**src/rtl/vend_pkg.sv**
```systemverilog
// Shared codes and state encoding for the vending back end.
package vend_pkg;

    localparam int unsigned ITEM_W = 2;
    localparam int unsigned CHG_W  = 2;
    localparam int unsigned REM_W  = 3;

    typedef enum logic [ITEM_W-1:0] {
        NO_ITEM     = 2'd0,
        ITEM_TWENTY = 2'd1,
        ITEM_FIFTY  = 2'd2
    } item_e;

    typedef enum logic [CHG_W-1:0] {
        NO_CHANGE   = 2'd0,
        TEN_BACK    = 2'd1,
        THIRTY_BACK = 2'd2,
        FORTY_BACK  = 2'd3
    } change_e;

    typedef enum logic [1:0] {
        FAULT_NONE    = 2'd0,
        FAULT_TIMEOUT = 2'd1,
        FAULT_SHORT   = 2'd2
    } fault_e;

    typedef enum logic [2:0] {
        ST_IDLE     = 3'd0,
        ST_ITEM_REQ = 3'd1,
        ST_ITEM_REL = 3'd2,
        ST_COIN_SEL = 3'd3,
        ST_COIN_REQ = 3'd4,
        ST_COIN_REL = 3'd5,
        ST_FAULT    = 3'd6
    } state_e;

    // One actuation request line per mechanism, at most one set at a time.
    typedef struct packed {
        logic vend_twenty;
        logic vend_fifty;
        logic eject10;
        logic eject20;
    } req_t;

    // Change amount expressed in units of ten dollars.
    function automatic logic [REM_W-1:0] change_tens(input logic [CHG_W-1:0] code);
        logic [REM_W-1:0] tens;
        tens = REM_W'(0);
        case (change_e'(code))
            TEN_BACK:    tens = REM_W'(1);
            THIRTY_BACK: tens = REM_W'(3);
            FORTY_BACK:  tens = REM_W'(4);
            default:     tens = REM_W'(0);
        endcase
        return tens;
    endfunction

endpackage

```
**src/rtl/coin_store.sv**
```systemverilog
// Level counter for one coin store: reload on refill, decrement per ejected coin.
module coin_store #(
    parameter int unsigned CNT_W = 8,
    parameter int unsigned INIT  = 16
) (
    input  logic             clk,
    input  logic             rst_n,
    input  logic             load,
    input  logic             dec,
    output logic [CNT_W-1:0] level,
    output logic             empty
);

    logic [CNT_W-1:0] level_d;

    // Reload wins over a same-cycle decrement; an empty store never wraps.
    always_comb begin
        level_d = level;
        if (load) begin
            level_d = CNT_W'(INIT);
        end else if (dec && !empty) begin
            level_d = level - CNT_W'(1);
        end
    end

    // Level and its empty flag are registered together so they always agree.
    always_ff @(posedge clk or negedge rst_n) begin
        if (!rst_n) begin
            level <= CNT_W'(INIT);
            empty <= (INIT == 0);
        end else begin
            level <= level_d;
            empty <= (level_d == '0);
        end
    end

endmodule

```
**src/rtl/change_dispenser.sv**
```systemverilog
// Vending back end: item chute and coin ejector handshakes with greedy change payout.
module change_dispenser
    import vend_pkg::*;
#(
    parameter int unsigned CNT_W          = 8,
    parameter int unsigned INIT_COIN10    = 16,
    parameter int unsigned INIT_COIN20    = 16,
    parameter int unsigned TIMEOUT_CYCLES = 255
) (
    input  logic              clk,
    input  logic              rst_n,
    input  logic [ITEM_W-1:0] item,
    input  logic [CHG_W-1:0]  change,
    input  logic              mech_ack,
    input  logic              refill10,
    input  logic              refill20,
    input  logic              fault_clr,
    output logic              busy,
    output logic              vend_twenty,
    output logic              vend_fifty,
    output logic              eject10,
    output logic              eject20,
    output logic [CNT_W-1:0]  coin10_level,
    output logic [CNT_W-1:0]  coin20_level,
    output logic [1:0]        fault
);

    localparam int unsigned TMR_W = $clog2(TIMEOUT_CYCLES + 1);
    localparam logic [TMR_W-1:0] TMR_LAST = TMR_W'(TIMEOUT_CYCLES - 1);

    state_e           state_q, state_d;
    fault_e           fault_q, fault_d;
    logic             fifty_q, fifty_d;
    logic             use20_q, use20_d;
    logic [REM_W-1:0] rem_q, rem_d;
    logic [TMR_W-1:0] tmr_q, tmr_d;
    logic             busy_d;
    req_t             req_d;
    logic             dec10_c, dec20_c;
    logic             empty10, empty20;

    coin_store #(
        .CNT_W (CNT_W),
        .INIT  (INIT_COIN10)
    ) u_store10 (
        .clk   (clk),
        .rst_n (rst_n),
        .load  (refill10),
        .dec   (dec10_c),
        .level (coin10_level),
        .empty (empty10)
    );

    coin_store #(
        .CNT_W (CNT_W),
        .INIT  (INIT_COIN20)
    ) u_store20 (
        .clk   (clk),
        .rst_n (rst_n),
        .load  (refill20),
        .dec   (dec20_c),
        .level (coin20_level),
        .empty (empty20)
    );

    // Next state, transaction context, store decrements and next registered outputs.
    always_comb begin
        state_d = state_q;
        fault_d = fault_q;
        fifty_d = fifty_q;
        use20_d = use20_q;
        rem_d   = rem_q;
        dec10_c = 1'b0;
        dec20_c = 1'b0;

        unique case (state_q)
            ST_IDLE: begin
                if (item == ITEM_TWENTY || item == ITEM_FIFTY) begin
                    state_d = ST_ITEM_REQ;
                    fifty_d = (item == ITEM_FIFTY);
                    rem_d   = change_tens(change);
                end
            end
            ST_ITEM_REQ: begin
                if (mech_ack) begin
                    state_d = ST_ITEM_REL;
                end else if (tmr_q == TMR_LAST) begin
                    state_d = ST_FAULT;
                    fault_d = FAULT_TIMEOUT;
                end
            end
            ST_ITEM_REL: begin
                if (!mech_ack) begin
                    state_d = ST_COIN_SEL;
                end else if (tmr_q == TMR_LAST) begin
                    state_d = ST_FAULT;
                    fault_d = FAULT_TIMEOUT;
                end
            end
            ST_COIN_SEL: begin
                if (rem_q == '0) begin
                    state_d = ST_IDLE;
                end else if (rem_q >= REM_W'(2) && !empty20) begin
                    state_d = ST_COIN_REQ;
                    use20_d = 1'b1;
                end else if (!empty10) begin
                    state_d = ST_COIN_REQ;
                    use20_d = 1'b0;
                end else begin
                    state_d = ST_FAULT;
                    fault_d = FAULT_SHORT;
                end
            end
            ST_COIN_REQ: begin
                if (mech_ack) begin
                    state_d = ST_COIN_REL;
                    if (use20_q) begin
                        dec20_c = 1'b1;
                        rem_d   = rem_q - REM_W'(2);
                    end else begin
                        dec10_c = 1'b1;
                        rem_d   = rem_q - REM_W'(1);
                    end
                end else if (tmr_q == TMR_LAST) begin
                    state_d = ST_FAULT;
                    fault_d = FAULT_TIMEOUT;
                end
            end
            ST_COIN_REL: begin
                if (!mech_ack) begin
                    state_d = ST_COIN_SEL;
                end else if (tmr_q == TMR_LAST) begin
                    state_d = ST_FAULT;
                    fault_d = FAULT_TIMEOUT;
                end
            end
            ST_FAULT: begin
                if (fault_clr) begin
                    state_d = ST_IDLE;
                    fault_d = FAULT_NONE;
                end
            end
            default: begin
                state_d = ST_IDLE;
                fault_d = FAULT_NONE;
            end
        endcase

        // Handshake timer restarts on every state entry and only runs while waiting on mech_ack.
        tmr_d = '0;
        if (state_d == state_q &&
            (state_q == ST_ITEM_REQ || state_q == ST_ITEM_REL ||
             state_q == ST_COIN_REQ || state_q == ST_COIN_REL)) begin
            tmr_d = tmr_q + TMR_W'(1);
        end

        busy_d = (state_d != ST_IDLE);
        req_d  = '0;
        if (state_d == ST_ITEM_REQ) begin
            req_d.vend_twenty = !fifty_d;
            req_d.vend_fifty  = fifty_d;
        end
        if (state_d == ST_COIN_REQ) begin
            req_d.eject20 = use20_d;
            req_d.eject10 = !use20_d;
        end
    end

    // State, transaction context and all outputs.
    always_ff @(posedge clk or negedge rst_n) begin
        if (!rst_n) begin
            state_q     <= ST_IDLE;
            fault_q     <= FAULT_NONE;
            fifty_q     <= 1'b0;
            use20_q     <= 1'b0;
            rem_q       <= '0;
            tmr_q       <= '0;
            busy        <= 1'b0;
            vend_twenty <= 1'b0;
            vend_fifty  <= 1'b0;
            eject10     <= 1'b0;
            eject20     <= 1'b0;
            fault       <= 2'd0;
        end else begin
            state_q     <= state_d;
            fault_q     <= fault_d;
            fifty_q     <= fifty_d;
            use20_q     <= use20_d;
            rem_q       <= rem_d;
            tmr_q       <= tmr_d;
            busy        <= busy_d;
            vend_twenty <= req_d.vend_twenty;
            vend_fifty  <= req_d.vend_fifty;
            eject10     <= req_d.eject10;
            eject20     <= req_d.eject20;
            fault       <= fault_d;
        end
    end

endmodule

```
**config.mk**
```make
export PLATFORM = asap7
export DESIGN_NAME = change_dispenser
export DESIGN_NICKNAME = d
export VERILOG_FILES = /design/src/rtl/vend_pkg.sv /design/src/rtl/coin_store.sv /design/src/rtl/change_dispenser.sv
export SDC_FILE = /design/constraint.sdc
export NUM_CORES = 1
export LEC_CHECK = 0
export ABC_CLOCK_PERIOD_IN_PS = 470
export BUFFER_PORTS_ARGS = -buffer_cell BUFx2_ASAP7_75t_R
export CAP_MARGIN = 20
export CORE_ASPECT_RATIO = 0.7
export CORE_UTILIZATION = 35
export CORNER = TC
export DETAILED_ROUTE_END_ITERATION = 10
export GPL_ROUTABILITY_DRIVEN = 0
export PLACE_DENSITY_LB_ADDON = 0.2
export SYNTH_ARGS = -nofsm -noshare
export SYNTH_HDL_FRONTEND = slang
export SYNTH_SLANG_ARGS = --single-unit
export TNS_END_PERCENT = 10
```
**constraint.sdc**
```tcl
# times in ps, capacitances in fF
create_clock -name clk -period 470 [get_ports clk]
set_clock_uncertainty 15 [all_clocks]
set_input_delay 70.5 -clock clk [delete_from_list [all_inputs] [get_ports clk]]
set_output_delay 70.5 -clock clk [all_outputs]
set_load 5 [all_outputs]
```
**asap7_excerpts/config.mk**
```make
# Some lines of asap7/config.mk
# A value set with ?= is a default, which the design's own settings replace.
export DONT_USE_CELLS          = *x1p*_ASAP7* *xp*_ASAP7*
export DONT_USE_CELLS          += SDF* ICG*
export PLACE_DENSITY ?= 0.60
export MIN_ROUTING_LAYER       ?= M2
export MIN_CLK_ROUTING_LAYER   ?= M4
export MAX_ROUTING_LAYER       ?= M7
```
**asap7_excerpts/tech.lef**
```lef
# Some lines of asap7/lef/asap7_tech_1x_201209.lef
LAYER M2
  TYPE ROUTING ;
  DIRECTION HORIZONTAL ;
  WIDTH 0.018 ;
  PITCH 0.045 0.036 ;
END M2
LAYER M3
  TYPE ROUTING ;
  DIRECTION VERTICAL ;
  PITCH 0.036 ;
  WIDTH 0.018 ;
END M3
LAYER M4
  TYPE ROUTING ;
  DIRECTION HORIZONTAL ;
  PITCH 0.048 ;
  WIDTH 0.024 ;
END M4
LAYER M5
  TYPE ROUTING ;
  DIRECTION VERTICAL ;
  PITCH 0.048 ;
  WIDTH 0.024 ;
END M5
LAYER M6
  TYPE ROUTING ;
  DIRECTION HORIZONTAL ;
  PITCH 0.064 ;
  WIDTH 0.032 ;
END M6
LAYER M7
  TYPE ROUTING ;
  DIRECTION VERTICAL ;
  PITCH 0.064 ;
  WIDTH 0.032 ;
  TYPE ROUTING ;
  DIRECTION VERTICAL ;
END M7
# Some lines of asap7/lef/asap7sc7p5t_28_R_1x_220121a.lef
SITE asap7sc7p5t
  CLASS CORE ;
  SIZE 0.054 BY 0.270 ;
END asap7sc7p5t
```
**asap7_excerpts/setRC.tcl**
```tcl
# Some lines of asap7/setRC.tcl
# kohm/um and fF/um, for estimates until the routed wires are extracted.
set_layer_rc -layer M2 -resistance 4.62311E-02 -capacitance 1.84542E-01
set_layer_rc -layer M3 -resistance 3.63251E-02 -capacitance 1.53955E-01
set_layer_rc -layer M4 -resistance 2.03083E-02 -capacitance 1.89434E-01
set_layer_rc -layer M5 -resistance 1.93005E-02 -capacitance 1.71593E-01
set_layer_rc -layer M6 -resistance 1.18619E-02 -capacitance 1.76146E-01
set_layer_rc -layer M7 -resistance 1.25311E-02 -capacitance 1.47030E-01
set_wire_rc -signal -resistance 3.23151E-02 -capacitance 1.73323E-01
set_wire_rc -clock -resistance 5.13971E-02 -capacitance 1.44549E-01
```
**asap7_excerpts/cells.lib**
```liberty
/* Excerpt of the cell library that the flow read, with its values unchanged. Cells: for some kinds
   of gate, the type with the most total area after synthesis (run 1). It also covers part of the
   worst setup path after synthesis (run 1). Some of that path's arcs have their delay table, with
   only the index points near the path's slews and loads. Where several tables fit an arc's edges,
   the slowest sets its delay; tables that set no delay on this path are left out. Units and nominal
   conditions, the same in each file, are given once. Other cells, attributes and tables are
   omitted. */
/* asap7/lib/NLDM/asap7sc7p5t_INVBUF_RVT_TT_nldm_220122.lib.gz */
library (asap7sc7p5t_INVBUF_RVT_TT_nldm_211120) {
  delay_model : table_lookup;
  capacitive_load_unit (1,ff);
  leakage_power_unit : "1pW";
  time_unit : "1ps";
  voltage_unit : "1V";
  input_threshold_pct_fall : 50;
  input_threshold_pct_rise : 50;
  nom_temperature : 25;
  nom_voltage : 0.7;
  output_threshold_pct_fall : 50;
  output_threshold_pct_rise : 50;
  slew_lower_threshold_pct_fall : 10;
  slew_lower_threshold_pct_rise : 10;
  slew_upper_threshold_pct_fall : 90;
  slew_upper_threshold_pct_rise : 90;
  operating_conditions (PVT_0P7V_25C) {
    process : 1;
    temperature : 25;
    voltage : 0.7;
  }
  cell (INVx1_ASAP7_75t_R) {
    area : 0.04374;
    leakage_power () {
      value : 51.1588;
    }
    pin (Y) {
      direction : output;
      function : "!A";
      max_capacitance : 46.08;
    }
    pin (A) {
      direction : input;
      capacitance : 0.619928;
      rise_capacitance : 0.619928;
      fall_capacitance : 0.619647;
    }
  }
}
/* asap7/lib/NLDM/asap7sc7p5t_SEQ_RVT_TT_nldm_220123.lib */
library (asap7sc7p5t_SEQ_RVT_TT_nldm_220123) {
  lu_table_template (delay_template_7x7) {
    variable_1 : input_net_transition;
    variable_2 : total_output_net_capacitance;
  }
  cell (DFFASRHQNx1_ASAP7_75t_R) {
    area : 0.37908;
    leakage_power () {
      value : 288.555;
    }
    pin (QN) {
      direction : output;
      function : "IQN";
      max_capacitance : 46.08;
      timing () {
        related_pin : "CLK";
        timing_sense : non_unate;
        timing_type : rising_edge;
        cell_rise (delay_template_7x7) {
          index_1 ("5, 10, 20");
          index_2 ("2.88, 5.76");
          values ( \
            "65.0016, 79.1087", \
            "66.7304, 80.8384", \
            "70.0939, 84.197" \
          );
        }
      }
    }
    pin (CLK) {
      direction : input;
      capacitance : 0.462899;
      rise_capacitance : 0.462899;
      fall_capacitance : 0.461096;
    }
    pin (D) {
      direction : input;
      capacitance : 0.561679;
      rise_capacitance : 0.561679;
      fall_capacitance : 0.558755;
    }
    pin (RESETN) {
      direction : input;
      capacitance : 0.73979;
      rise_capacitance : 0.73979;
      fall_capacitance : 0.737324;
    }
    pin (SETN) {
      direction : input;
      capacitance : 1.07945;
      rise_capacitance : 1.07724;
      fall_capacitance : 1.07945;
    }
    ff (IQN,IQNN) {
      clear : "!SETN";
      clocked_on : "CLK";
      next_state : "!D";
      preset : "!RESETN";
    }
  }
}
/* asap7/lib/NLDM/asap7sc7p5t_SIMPLE_RVT_TT_nldm_211120.lib.gz */
library (asap7sc7p5t_SIMPLE_RVT_TT_nldm_211120) {
  lu_table_template (delay_template_7x7_x1) {
    variable_1 : input_net_transition;
    variable_2 : total_output_net_capacitance;
  }
  cell (AND2x2_ASAP7_75t_R) {
    area : 0.08748;
    leakage_power () {
      value : 149.786;
    }
    pin (Y) {
      direction : output;
      function : "(A * B)";
      max_capacitance : 92.16;
    }
    pin (A) {
      direction : input;
      capacitance : 0.483326;
      rise_capacitance : 0.483326;
      fall_capacitance : 0.470103;
    }
    pin (B) {
      direction : input;
      capacitance : 0.526322;
      rise_capacitance : 0.526025;
      fall_capacitance : 0.526322;
    }
  }
  cell (AND3x4_ASAP7_75t_R) {
    area : 0.20412;
    pin (Y) {
      direction : output;
      function : "(A * B * C)";
      max_capacitance : 184.32;
      timing () {
        related_pin : "C";
        timing_sense : positive_unate;
        timing_type : combinational;
        cell_rise (delay_template_7x7_x1) {
          index_1 ("20, 40");
          index_2 ("2.88, 5.76");
          values ( \
            "31.2124, 35.4305", \
            "34.5504, 38.8005" \
          );
        }
      }
    }
    pin (A) {
      direction : input;
      capacitance : 0.994911;
      rise_capacitance : 0.993495;
      fall_capacitance : 0.994911;
    }
    pin (B) {
      direction : input;
      capacitance : 0.952843;
      rise_capacitance : 0.952843;
      fall_capacitance : 0.916372;
    }
    pin (C) {
      direction : input;
      capacitance : 0.984791;
      rise_capacitance : 0.984791;
      fall_capacitance : 0.947261;
    }
  }
  cell (AND4x1_ASAP7_75t_R) {
    area : 0.10206;
    pin (Y) {
      direction : output;
      function : "(A * B * C * D)";
      max_capacitance : 46.08;
      timing () {
        related_pin : "D";
        timing_sense : positive_unate;
        timing_type : combinational;
        cell_rise (delay_template_7x7_x1) {
          index_1 ("10, 20");
          index_2 ("0.72, 1.44");
          values ( \
            "30.4969, 34.6569", \
            "32.0554, 36.2086" \
          );
        }
      }
    }
    pin (A) {
      direction : input;
      capacitance : 0.59462;
      rise_capacitance : 0.593463;
      fall_capacitance : 0.59462;
    }
    pin (B) {
      direction : input;
      capacitance : 0.552521;
      rise_capacitance : 0.552521;
      fall_capacitance : 0.541169;
    }
    pin (C) {
      direction : input;
      capacitance : 0.549304;
      rise_capacitance : 0.549304;
      fall_capacitance : 0.53609;
    }
    pin (D) {
      direction : input;
      capacitance : 0.567779;
      rise_capacitance : 0.567779;
      fall_capacitance : 0.554802;
    }
  }
  cell (AND5x2_ASAP7_75t_R) {
    area : 0.2916;
    pin (Y) {
      direction : output;
      function : "(A * B * C * D * E)";
      max_capacitance : 368.64;
      timing () {
        related_pin : "D";
        timing_sense : positive_unate;
        timing_type : combinational;
        cell_rise (delay_template_7x7_x1) {
          index_1 ("5, 10, 20");
          index_2 ("5.76, 11.52");
          values ( \
            "49.2721, 62.3555", \
            "50.6066, 63.732", \
            "52.8136, 65.9323" \
          );
        }
      }
    }
    pin (A) {
      direction : input;
      capacitance : 0.997415;
      rise_capacitance : 0.99156;
      fall_capacitance : 0.997415;
    }
    pin (B) {
      direction : input;
      capacitance : 0.948971;
      rise_capacitance : 0.948971;
      fall_capacitance : 0.914831;
    }
    pin (C) {
      direction : input;
      capacitance : 0.977818;
      rise_capacitance : 0.977818;
      fall_capacitance : 0.94302;
    }
    pin (D) {
      direction : input;
      capacitance : 0.947618;
      rise_capacitance : 0.947618;
      fall_capacitance : 0.90668;
    }
    pin (E) {
      direction : input;
      capacitance : 0.934934;
      rise_capacitance : 0.934934;
      fall_capacitance : 0.895598;
    }
  }
  cell (NAND2x1_ASAP7_75t_R) {
    area : 0.08748;
    leakage_power () {
      value : 91.2355;
    }
    pin (Y) {
      direction : output;
      function : "(!A) + (!B)";
      max_capacitance : 46.08;
    }
    pin (A) {
      direction : input;
      capacitance : 0.990183;
      rise_capacitance : 0.990183;
      fall_capacitance : 0.953971;
    }
    pin (B) {
      direction : input;
      capacitance : 0.990331;
      rise_capacitance : 0.988843;
      fall_capacitance : 0.990331;
    }
  }
  cell (XNOR2x2_ASAP7_75t_R) {
    area : 0.16038;
    leakage_power () {
      value : 236.537;
    }
    pin (Y) {
      direction : output;
      function : "(A * B) + (!A * !B)";
      max_capacitance : 92.16;
      timing () {
        related_pin : "B";
        timing_sense : positive_unate;
        timing_type : combinational;
        when : "A";
        cell_rise (delay_template_7x7_x1) {
          index_1 ("10, 20");
          index_2 ("1.44, 2.88, 5.76");
          values ( \
            "23.8582, 27.6292, 34.0974", \
            "27.1661, 30.9165, 37.3785" \
          );
        }
      }
    }
    pin (A) {
      direction : input;
      capacitance : 0.972655;
      rise_capacitance : 0.968393;
      fall_capacitance : 0.972655;
    }
    pin (B) {
      direction : input;
      capacitance : 0.940348;
      rise_capacitance : 0.940348;
      fall_capacitance : 0.83577;
    }
  }
}
```
Word-level counts from Yosys, hierarchy flattened --
Index checks and enable logic that the tools add are counted.
Storage, ports and cells: word-level logic and storage cells 109, output and inout port bits 23, bits of input ports 10, flip-flop bits (word level) 41
Operators by class: mux-type cells 42, equality and inequality tests 23, reduce and logical (&&, ||, !) cells 22, bitwise operators 1, add/sub/neg operators 5, $lt $le $gt $ge 1
Operators with widths (number):
- 8-bit 2-to-1 mux | 5
- 3-bit 2-to-1 mux | 10
- 2-bit 2-to-1 mux | 11
- 3-bit one-hot mux with 6 select lines | 1
- 8-bit logical NOT | 2
- 8-bit by 1-bit subtractor with 8-bit output (second input constant) | 2
- 3-bit == test (second input constant) | 4
- 1-bit 2-to-1 mux | 12
- 2-bit inequality test (second input constant) | 6
- 2-bit one-hot mux with 5 select lines | 1
- 3-bit one-hot mux with 3 select lines | 1
- 8-bit by 1-bit adder with 8-bit output (second input constant) | 1
- 8-bit == test (second input constant) | 1
- 7-bit AND reduction | 1
- 2-bit == test (second input constant) | 3
- 3-bit by 1-bit == test with 1-bit output (second input constant) | 2
- 3-bit by 2-bit == test with 1-bit output (second input constant) | 2
- 3-bit logical NOT | 2
- 3-bit one-hot mux with 2 select lines | 1
- 2-bit by 1-bit == test with 1-bit output (second input constant) | 2
- 1-bit logical AND | 4
- 1-bit logical NOT | 4
- 1-bit logical OR | 4
- 2-bit by 1-bit inequality test with 1-bit output (second input constant) | 2
- 9 further kinds | 10

Longest topological paths before layout --
Gate-level depths: netlist (run 1).
word-level depth 8, gate-level depth with buffers 8, depth with buffers taken out 6

Hierarchy --
From an unflattened synthesis (run 1), not the netlist that was laid out.
Unflattened totals: cell total of the unflattened synthesis 249, area, all modules 36.406 um2
Modules (own cells, without submodules):
- change_dispenser | cells each 155, times used 1, sequential area each 8.719 um2, area each 21.826 um2
- coin_store at u_store20 | cells each 49, times used 1, sequential area each 3.412 um2, area each 7.582 um2
- coin_store at u_store10 | cells each 45, times used 1, sequential area each 3.412 um2, area each 6.998 um2

Worst setup path after synthesis (run 1) --
No wires, ideal clock.
path kind flip-flop to flip-flop, start point reg state_q[1], end point reg u_store10.empty, arrival 281.5 ps, slack 151.0 ps, stages on the path, launching flop included 7, required time 432.6 ps, path buffers 0, period minus slack after synthesis 319.0 ps, setup time 22.4 ps, path through DFFASRHQNx1 AND2x4 AND5x2 AND3x4 AND4x1 XNOR2x2 AND5x2
Between the ends: word-level cells in the longest chain between the ends 6
Ends and longest elaborated chain:
- start: declaration | line change_dispenser.sv:31 | state_e state_q, state_d;
- start signal: assignment | line change_dispenser.sv:185 | state_q <= state_d;
- 3-bit == test | line change_dispenser.sv:76 | unique case (state_q)
- 1-bit 2-to-1 mux | line change_dispenser.sv:76
- 1-bit logical AND | line coin_store.sv:21 | end else if (dec && !empty) begin
- 8-bit 2-to-1 mux | line coin_store.sv:21
- 8-bit 2-to-1 mux | line coin_store.sv:19 | if (load) begin
- 8-bit logical NOT | line coin_store.sv:33 | empty <= (level_d == '0);
- end signal: assignment | line coin_store.sv:30 | empty <= (INIT == 0);
- end signal: assignment | line coin_store.sv:33
- end: declaration | line coin_store.sv:11 | output logic empty
Every way passes these cells. A chain may end at the register's enable or synchronous reset.

Worst setup path after layout (run 1) --
start point reg state_q[0], end point reg u_store10.empty
The elaborated chain is that of the path after synthesis.

Use of the excerpt's cells after synthesis (run 1) --
Cells by type:
- DFFASRHQNx1 | number 41, area 15.542 um2
- XNOR2x2 | number 15, area 2.406 um2
- INVx1 | number 41, area 1.793 um2
- AND2x2 | number 17, area 1.487 um2
- NAND2x1 | number 16, area 1.400 um2
- AND4x1 | number 9, area 0.919 um2
- AND5x2 | number 3, area 0.875 um2
- AND3x4 | number 1, area 0.204 um2
- types not in the excerpt (24) | number 108, area 11.022 um2
- total | number 251, area 35.648 um2

Cell delays on the worst setup path before layout (run 1) --
No wires, ideal clock.
Launch: path kind flip-flop to flip-flop, launch clock arrival 0.0 ps
Arc by arc:
- DFFASRHQNx1 | pins CLK -> QN, transitions rise -> rise, input slew 0.0 ps, fanout 7, load 4.80 fF, arc delay 72.7 ps, output arrival 72.7 ps
- AND2x4 | pins A -> Y, transitions rise -> rise, input slew 55.3 ps, fanout 7, load 5.36 fF, arc delay 31.5 ps, output arrival 104.2 ps
- AND5x2 | pins D -> Y, transitions rise -> rise, input slew 17.8 ps, fanout 3, load 2.53 fF, arc delay 45.0 ps, output arrival 149.2 ps
- AND3x4 | pins C -> Y, transitions rise -> rise, input slew 21.6 ps, fanout 6, load 4.08 fF, arc delay 33.2 ps, output arrival 182.4 ps
- AND4x1 | pins D -> Y, transitions rise -> rise, input slew 17.8 ps, fanout 1, load 0.94 fF, arc delay 33.0 ps, output arrival 215.4 ps
- XNOR2x2 | pins B -> Y, transitions rise -> rise, input slew 17.2 ps, fanout 2, load 2.00 fF, arc delay 27.7 ps, output arrival 243.1 ps
- AND5x2 | pins C -> Y, transitions rise -> rise, input slew 15.7 ps, fanout 1, load 0.56 fF, arc delay 38.4 ps, output arrival 281.5 ps
At the end point: arrival 281.5 ps, required time 432.6 ps, slack 151.0 ps

==> results of run 1 <==
area by class of cell:
| class | instances | share of cell area, % |
|---|---|---|
| Tap cell | 60 | 4.17 |
| Timing Repair Buffer | 34 | 5.97 |
| Tie cell | 41 | 4.27 |
| Inverter | 42 | 4.41 |
| Sequential cell | 41 | 37.0 |
| Clock buffer | 8 | 2.36 |
| Multi-Input combinational cell | 159 | 41.8 |
stage by stage:
| step | power (mW) | instance area [sq um] | setup WS, ps | hold WS (ps) | utilization (%) |
|---|---|---|---|---|---|
| floorplan | 0.314 | 37.4 | 151 | 28.8 | - |
| global placement | 0.343 | 41.0 | 131 | 43.5 | 42.2 |
| detailed placement | 0.343 | 41.0 | 128 | 44.0 | 42.2 |
| CTS | 0.415 | 42.0 | 128 | 5.68 | 43.2 |
| global route | 0.430 | 42.0 | 119 | 5.48 | 43.2 |
| finish | 0.414 | 42.0 | 127 | 6.36 | 43.2 |
power by group:
group | leakage (nW) | internal [mW] | switching, mW | total [mW]
Clock | 1.28 | 0.0391 | 0.0338 | 0.0729
Sequential | 6.25 | 0.103 | 0.0239 | 0.127
Combinational | 22.5 | 0.0950 | 0.119 | 0.214
registers in the layout, summed over array words and instances (netlist names):
name / cells
fifty_q: 1
eject10: 1
u_store10.empty: 1
rem_q: 3
state_q: 3
u_store10.level: 8
tmr_q: 8
vend_fifty: 1
eject20: 1
fault_q: 2
use20_q: 1
vend_twenty: 1
u_store20.empty: 1
u_store20.level: 8
busy: 1
Yosys cell counts, types with 2 or more instances:
cell type	n
AND2x2	17
AND3x1	13
AND4x1	9
AND5x1	5
AND5x2	3
AO21x1	6
AOI21x1	6
AOI22x1	2
BUFx2	6
DFFASRHQNx1	41
INVx1	41
NAND2x1	16
NOR2x1	13
OA211x2	9
OA21x2	10
OAI21x1	8
OR2x2	6
OR3x1	10
XNOR2x2	15
XOR2x2	3
worst max-delay path, delay by kind of cell (launching register included):
kind	cells	cell delay, ps
XOR/XNOR	1	29
AND/OR/NAND/NOR	5	191
flip-flops	1	90
path summary, 6_finish.rpt:
kind                                                     end                   start
worst min register to register        fault_q[1]$_DFFE_PN0P_  fault_q[1]$_DFFE_PN0P_
min in group asynchronous       u_store20.level[6]$_DFF_PN0_                   rst_n
worst min-delay path            u_store20.level[3]$_DFF_PN0_                refill20
worst max register to register     u_store10.empty$_DFF_PN0_    state_q[0]$_DFF_PN0_
worst max-delay path               u_store10.empty$_DFF_PN0_    state_q[0]$_DFF_PN0_
max in group asynchronous       u_store10.level[4]$_DFF_PN1_                   rst_n
logic make-up after synthesis:
family	count (synthesis)
flip-flops	41
AND/OR/NAND/NOR	96
buffers and inverters	50
AO/OA/AOI/OAI	45
XOR/XNOR	18
other	1
per-layer routing:
layer	wire (um)	part of all wire, %
M5	17	2.6
M2	305	47
M3	257	39
M6	0	0
M4	69	11
M7	0	0
==> flow_summary.yaml, run 1 <==
status:
  status: "complete, no violations"
grt:
  grt_max_degree: 42
  use_m4_pct: 2.31
  grt_pass1_vias: 2174
  track_usage_pct: 5.71
  grt_pass1_wl_um: 1070
  grt_use_m2_pct: 15.6
  grt-ovfl-total: 0
  grt_use_m3_pct: 8.88
  grt-busiest-layer: "M2"
critical_path:
  crit_slowest_cell: "DFFASRHQNx1"
  crit_arrival_ps: 368
  cp_max_fo: 9
  rr_worst_depth: 6
  path_common_cell: "AND5x2"
  worstSetupEndpointType: "flip-flop"
  max_stage_delay_ps: 90
  worst-r2r-setup-slack_ps: 127
  start_kind: "flip-flop"
  critPathKind: "flip-flop to flip-flop"
  required_ps: 495
  path_cells: "AND2x4 > AND5x2 > AND3x4 > AND4x1 > XNOR2x2 > AND5x2"
synthesis:
  synth-simple-area-share_pct: 26.8
  ys_seq_elements: 41
  ys_seq_area_share_pct: 43.6
  synth_xor_area_share_pct: 8.10
  synth_top_area_share_pct: 43.6
  synthTopCellsByArea: "DFFASRHQNx1 (44%), XNOR2x2 (6.7%), INVx1 (5.0%)"
  async_flop_share_pct: 100
  synth_area_leader_cell: "DFFASRHQNx1"
  synthCells: 251
  synth_compound_area_share_pct: 14.3
  synth_adder_area_share_pct: 0
  ys.flop_type: "DFFASRHQNx1"
  syn_avg_cell_area_sq_um: 0.142
  syn_area_sq_um: 35.6
  synthDistinctLibCells: 32
  synth_warnings: 1
  synth_comb_area_leader: "simple AND/OR/NAND/NOR gates"
final_layout:
  diodes: 0
  nFillCells: 511
  register_area_sq_um: 15.5
  syn_to_final_growth_pct: 17.8
  fin_cells: 385
  final_layout_size_suffix_gt1_share_pct: 33.5
  multiInputGateArea_sq_um: 17.5
  final_cell_mix: "INVx1 (41), DFFASRHQNx1 (41), TIEHIx1 (41)"
  fin_nets: 334
cts:
  cts.repair.resized: 0
  clockBufferDepth: 2
  clock_latency_ps: 57
  cts_sinks: 41
  cts_max_level: 2
  post-cts-setup-buffer-count: 0
  cts_buffers: 5
  path_clk_slew_ps: 24
  ctsHoldBuffers: 0
  cts_root_buf: "BUFx4"
  cts_tree: "built"
power_and_ir_drop:
  ir_drop_v: 0.00231
  power_density_nw_per_um2: 9860
  p_leak_nw: 30.0
routing:
  ant_nets: 0
  drc: 0
  drt_iter0_drc: 106
  totalWireLength_um: 651
  drtPass1Iterations: 4
  post_drt_wl_per_cell_um: 1.69
  viasPerCell: 6.26
  route.vias.total: 2412
floorplan:
  row_count: 30
  initial_core_util_pct: 36.7
  die_y_um: 10.4
  dieArea_sq_um: 147
  core_area_sq_um: 97.1
  io_pins: 33
  die_x_um: 14.1
min_path:
  hold_class: "primary input to flip-flop"
  hold_depth: 2
sta:
  hold_viol_final: 0
  tns_ps: 0
  max_freq_ghz: 2.91
  period_minus_slack_ps: 343
  rsz0062_at_grt: "no"
  slew_viol_final: 0
  timing.final.crit_share_pct: 73.1
  max-slew-margin-rel_pct: 40.1
  worstMarginPinSlew_ps: 192
  setup_viol: 0
placement:
  port_buffers: 32
  dp_hpwl_um: 493
  dp.cells: 377
run:
  maxCapViolCount: 0
No activity file was read; power rests on OpenSTA's default activity.
==> inputs of run 2 (changes only) <==
--- a/config.mk
+++ b/config.mk
@@ -5,7 +5,7 @@
 export SDC_FILE = /design/constraint.sdc
 export NUM_CORES = 1
 export LEC_CHECK = 0
-export ABC_CLOCK_PERIOD_IN_PS = 470
+export ABC_CLOCK_PERIOD_IN_PS = 330
 export BUFFER_PORTS_ARGS = -buffer_cell BUFx2_ASAP7_75t_R
 export CAP_MARGIN = 20
 export CORE_ASPECT_RATIO = 0.7
==> constraint.sdc (replaced) <==
# times in ps, capacitances in fF
create_clock -name clk -period 330 [get_ports clk]
set_clock_uncertainty 15 [all_clocks]
set_input_delay 49.5 -clock clk [delete_from_list [all_inputs] [get_ports clk]]
set_output_delay 49.5 -clock clk [all_outputs]
set_load 5 [all_outputs]
==> flow_summary.yaml, run 2 (synthesized netlist as in run 1, its figures left out) <==
power_and_ir_drop:
  finalPower_uw: 592
  power_density_nw_per_um2: 13600
  p_leak_nw: 32.3
  ir_drop_v: 0.00287
cts:
  path_clk_slew_ps: 23
  cts_buffers: 5
  cts_sinks: 41
  cts_max_level: 2
  cts_root_buf: "BUFx4"
  clock_latency_ps: 56
  cts_tree: "built"
  post-cts-setup-buffer-count: 0
  clockBufferDepth: 2
final_layout:
  nFillCells: 498
  fin_nets: 353
  top_regs: "tmr_q x8, u_store10.level x8, u_store20.level x8"
  final_layout_size_suffix_gt1_share_pct: 37.3
  final_cell_mix: "INVx1 (41), DFFASRHQNx1 (41), TIEHIx1 (41)"
  fin_cells: 403
  diodes: 0
  multiInputGateArea_sq_um: 17.7
  syn_to_final_growth_pct: 22.2
  register_area_sq_um: 15.5
  stdcell_area_sq_um: 43.6
routing:
  highest_layer: "M5"
  drc: 0
  viasPerCell: 6.21
  post_drt_wl_per_cell_um: 1.68
  drt_iter0_drc: 50
  m4_length_um: 56
  totalWireLength_um: 676
  m3WireLength_um: 284
  routedLengthm2_um: 321
  route.vias.total: 2504
  drtPass1Iterations: 3
  ant_nets: 0
sta:
  timing.final.crit_share_pct: 97.9
  max-slew-margin-rel_pct: 71.6
  period_minus_slack_ps: 323
  tns_ps: 0
  slew_viol_final: 0
  setup_viol: 0
  worstMarginPinSlew_ps: 91.0
  max_freq_ghz: 3.10
  rsz0062_at_grt: "no"
  hold_viol_final: 0
min_path:
  hold_class: "primary input to async pin"
floorplan:
  core_area_sq_um: 97.1
  dieArea_sq_um: 147
  die_x_um: 14.1
  initial_core_util_pct: 36.7
  io_pins: 33
  row_count: 30
  die_y_um: 10.4
critical_path:
  critPathKind: "flip-flop to flip-flop"
  start_kind: "flip-flop"
  crit_slowest_cell: "DFFASRHQNx1"
  worstSetupEndpointType: "flip-flop"
  worst-r2r-setup-slack_ps: 7
  cp_num_buf_inv: 1
  critPathTopFamily: "simple AND/OR/NAND/NOR gates"
  max_stage_delay_ps: 60
  path_cells: "BUFx6f > AND2x4 > AND5x2 > AND3x4 > AND4x1 > XNOR2x2 > AND5x2"
  cp_max_fo: 9
  required_ps: 356
  path_common_cell: "AND5x2"
  crit_arrival_ps: 349
grt:
  track_usage_pct: 5.79
  grt_pass1_wl_um: 1080
  grt-ovfl-total: 0
  grt_pass1_vias: 2228
  grt_max_degree: 29
run:
  maxCapViolCount: 0
placement:
  dp_hpwl_um: 526
  dpl-instance-area_sq_um: 42.3
  dp.cells: 391
  port_buffers: 32
status:
  status: "complete, no violations"
[run 2: timing repair]
| item | CTS | global route |
|---|---|---|
| hold endpoints to repair | 19 | 0 |
| endpoints found under the setup margin | 0 | 2 |
| hold buffers | 5 | 0 |
| resized for setup | 0 | 1 |
[run 2: final cells by class]
type                       instances  area share [%]
timing repair buffer              53            9.54
clock buffer                       7            1.74
sequential                        41            35.7
tie                               41            4.12
inverter                          42            4.25
tap                               60            4.02
multi-input combinational        159            40.7
[run 2: power breakdown]
| part | switching, mW | leakage (nW) | internal [mW] |
|---|---|---|---|
| sequential | 0.0264 | 6.25 | 0.146 |
| clock | 0.0450 | 0.904 | 0.0406 |
| combinational | 0.181 | 25.2 | 0.153 |
[run 2: through the flow]
stage	hold slack (ps)	worst slack, ps	utilization, %
after floorplan	7.83	11.0	-
after global routing	0.0574	1.21	44.9
after detailed placement	42.9	6.27	43.5
after global placement	42.4	8.60	43.5
final	2.01	6.90	44.9
after CTS	1.46	6.38	44.7
[run 2: worst paths after layout]
check	start	cells after the start	to
worst max-delay path	state_q[1]$_DFF_PN0_	7	u_store10.empty$_DFF_PN0_
worst min-delay path	rst_n	3	u_store20.level[4]$_DFF_PN1_
worst max register to register	state_q[1]$_DFF_PN0_	7	u_store10.empty$_DFF_PN0_
worst min register to register	fault_q[1]$_DFFE_PN0P_	1	fault_q[1]$_DFFE_PN0P_
max in group asynchronous	rst_n	4	u_store10.empty$_DFF_PN0_
min in group clk	refill20	3	u_store20.level[3]$_DFF_PN0_
[run 2: routing by layer]
metal  GRT usage [%]  vias to the layer above
M1                 -                      976
M2              15.0                     1392
M3              9.85                      114
M4              2.50                       22
M5              1.31                        0
M6                 0                        0
M7                 0                        -
[run 2: worst min-delay path, stage by stage]
cell   delay (ps)
BUFx2          13
BUFx2          15
BUFx2          24
==> inputs of run 3 (changes only) <==
--- a/config.mk
+++ b/config.mk
@@ -13,6 +13,7 @@
 export CORNER = TC
 export DETAILED_ROUTE_END_ITERATION = 10
 export GPL_ROUTABILITY_DRIVEN = 0
+export HOLD_SLACK_MARGIN = 3.0
 export PLACE_DENSITY_LB_ADDON = 0.2
 export SYNTH_ARGS = -nofsm -noshare
 export SYNTH_HDL_FRONTEND = slang
==> flow_summary.yaml, run 3 (synthesized netlist as in run 1, its figures left out) <==
final_layout:
  final_util_pct: 45.2
  final_layout_size_suffix_gt1_share_pct: 38.0
  final_cell_mix: "BUFx2 (42), INVx1 (41), DFFASRHQNx1 (41), TIEHIx1 (41), AND2x2 (17)"
  fin_cells: 407
  fin_nets: 357
  diodes: 0
  stdcell_area_sq_um: 43.9
  final_common_cell: "BUFx2"
  syn_to_final_growth_pct: 23.0
  top_regs: "tmr_q x8, u_store10.level x8, u_store20.level x8"
min_path:
  min_from: "item[0]"
  hold_class: "primary input to flip-flop"
critical_path:
  critPathKind: "flip-flop to flip-flop"
  cp-startpoint: "state_q[1]$_DFF_PN0_"
  r2r-start: "state_q[1]$_DFF_PN0_"
  crit_arrival_ps: 349
  required_ps: 356
  cp_max_fo: 9
  worstSetupEndpointType: "flip-flop"
  start_kind: "flip-flop"
placement:
  dp_hpwl_um: 526
  dp.cells: 391
  place_ws_ps: 6.27
  port_buffers: 32
  dpl-instance-area_sq_um: 42.3
cts:
  cts_buffers: 5
  clockBufferDepth: 2
  cts_tree: "built"
  path_clk_slew_ps: 23
  cts_root_buf: "BUFx4"
  post-cts-setup-buffer-count: 0
  cts_sinks: 41
  cts_max_level: 2
  clock_latency_ps: 56
grt:
  grt_max_degree: 29
  grt-ovfl-total: 0
  grt_pass1_wl_um: 1090
  track_usage_pct: 5.80
  grt_pass1_vias: 2233
routing:
  route.vias.total: 2504
  drt_iter0_drc: 35
  highest_layer: "M5"
  post_drt_wl_per_cell_um: 1.66
  drtPass1Iterations: 3
  m4_length_um: 51
  drc: 0
  viasPerCell: 6.15
  routedLengthm2_um: 323
  totalWireLength_um: 676
  ant_nets: 0
  m3WireLength_um: 286
power_and_ir_drop:
  p_leak_nw: 32.6
  power_density_nw_per_um2: 13500
  finalPower_uw: 593
  ir_drop_v: 0.00287
floorplan:
  core_area_sq_um: 97.1
  dieArea_sq_um: 147
  initial_core_util_pct: 36.7
  row_count: 30
  die_x_um: 14.1
  die_y_um: 10.4
  io_pins: 33
sta:
  rsz0062_at_grt: "no"
  max_freq_ghz: 3.10
  setup_viol: 0
  period_minus_slack_ps: 323
  max-slew-margin-rel_pct: 71.6
  worstMarginPinSlew_ps: 91.0
  hold_slack_ps: 7.34
  setup_ws_ps: 7.18
  hold_viol_final: 0
  tns_ps: 0
  slew_viol_final: 0
  timing.final.crit_share_pct: 97.8
status:
  status: "complete, no violations"
run:
  maxCapViolCount: 0
==> run 3: changes by cell type in the layout (fill, tap and decap cells not counted) <==
cell	change
BUFx2	+4
==> run 3: critical path, cell delays in order (launching register included) <==
cell         delay (ps)
DFFASRHQNx1          60
BUFx6f               24
AND2x4               26
AND5x2               46
AND3x4               34
AND4x1               34
XNOR2x2              28
AND5x2               39
==> run 3: report_power, final <==
| group | internal [mW] | switching [mW] |
|---|---|---|
| Sequential | 0.146 | 0.0264 |
| Clock | 0.0406 | 0.0450 |
| Combinational | 0.153 | 0.182 |
| Total | 0.340 | 0.253 |
==> run 3: cell type report <==
cell class	instances	area, sq um
fill	501	53.2
multi-input combinational	159	17.7
sequential	41	15.5
timing repair buffer	57	4.45
inverter	42	1.85
tie	41	1.79
tap	60	1.75
clock buffer	7	0.758
==> run 3: timing repair <==
| item | CTS | global route |
|---|---|---|
| endpoints found under the setup margin | 0 | 2 |
| endpoints found under the hold margin | 19 | 2 |
| hold buffers | 7 | 2 |
| resized for setup | 0 | 1 |
==> run 3: routing by layer <==
layer / global-route usage, % / vias to the layer above
M7: 0 / -
M6: 0 / 0
M5: 1.31 / 0
M4: 2.50 / 22
M3: 9.85 / 108
M2: 15.0 / 1390
M1: - / 984
==> run 3: worst paths after layout <==
check / cells after the start / endpoint / slack (ps)
setup / recovery: 7 / u_store10.empty$_DFF_PN0_ / 7
hold / removal: 3 / fifty_q$_DFF_PN0_ / 7
setup reg to reg: 7 / u_store10.empty$_DFF_PN0_ / 7
hold reg to reg: 1 / fault_q[1]$_DFFE_PN0P_ / 42
max in group asynchronous: 5 / u_store10.empty$_DFF_PN0_ / 209
min in group asynchronous: 4 / u_store20.level[4]$_DFF_PN1_ / 18
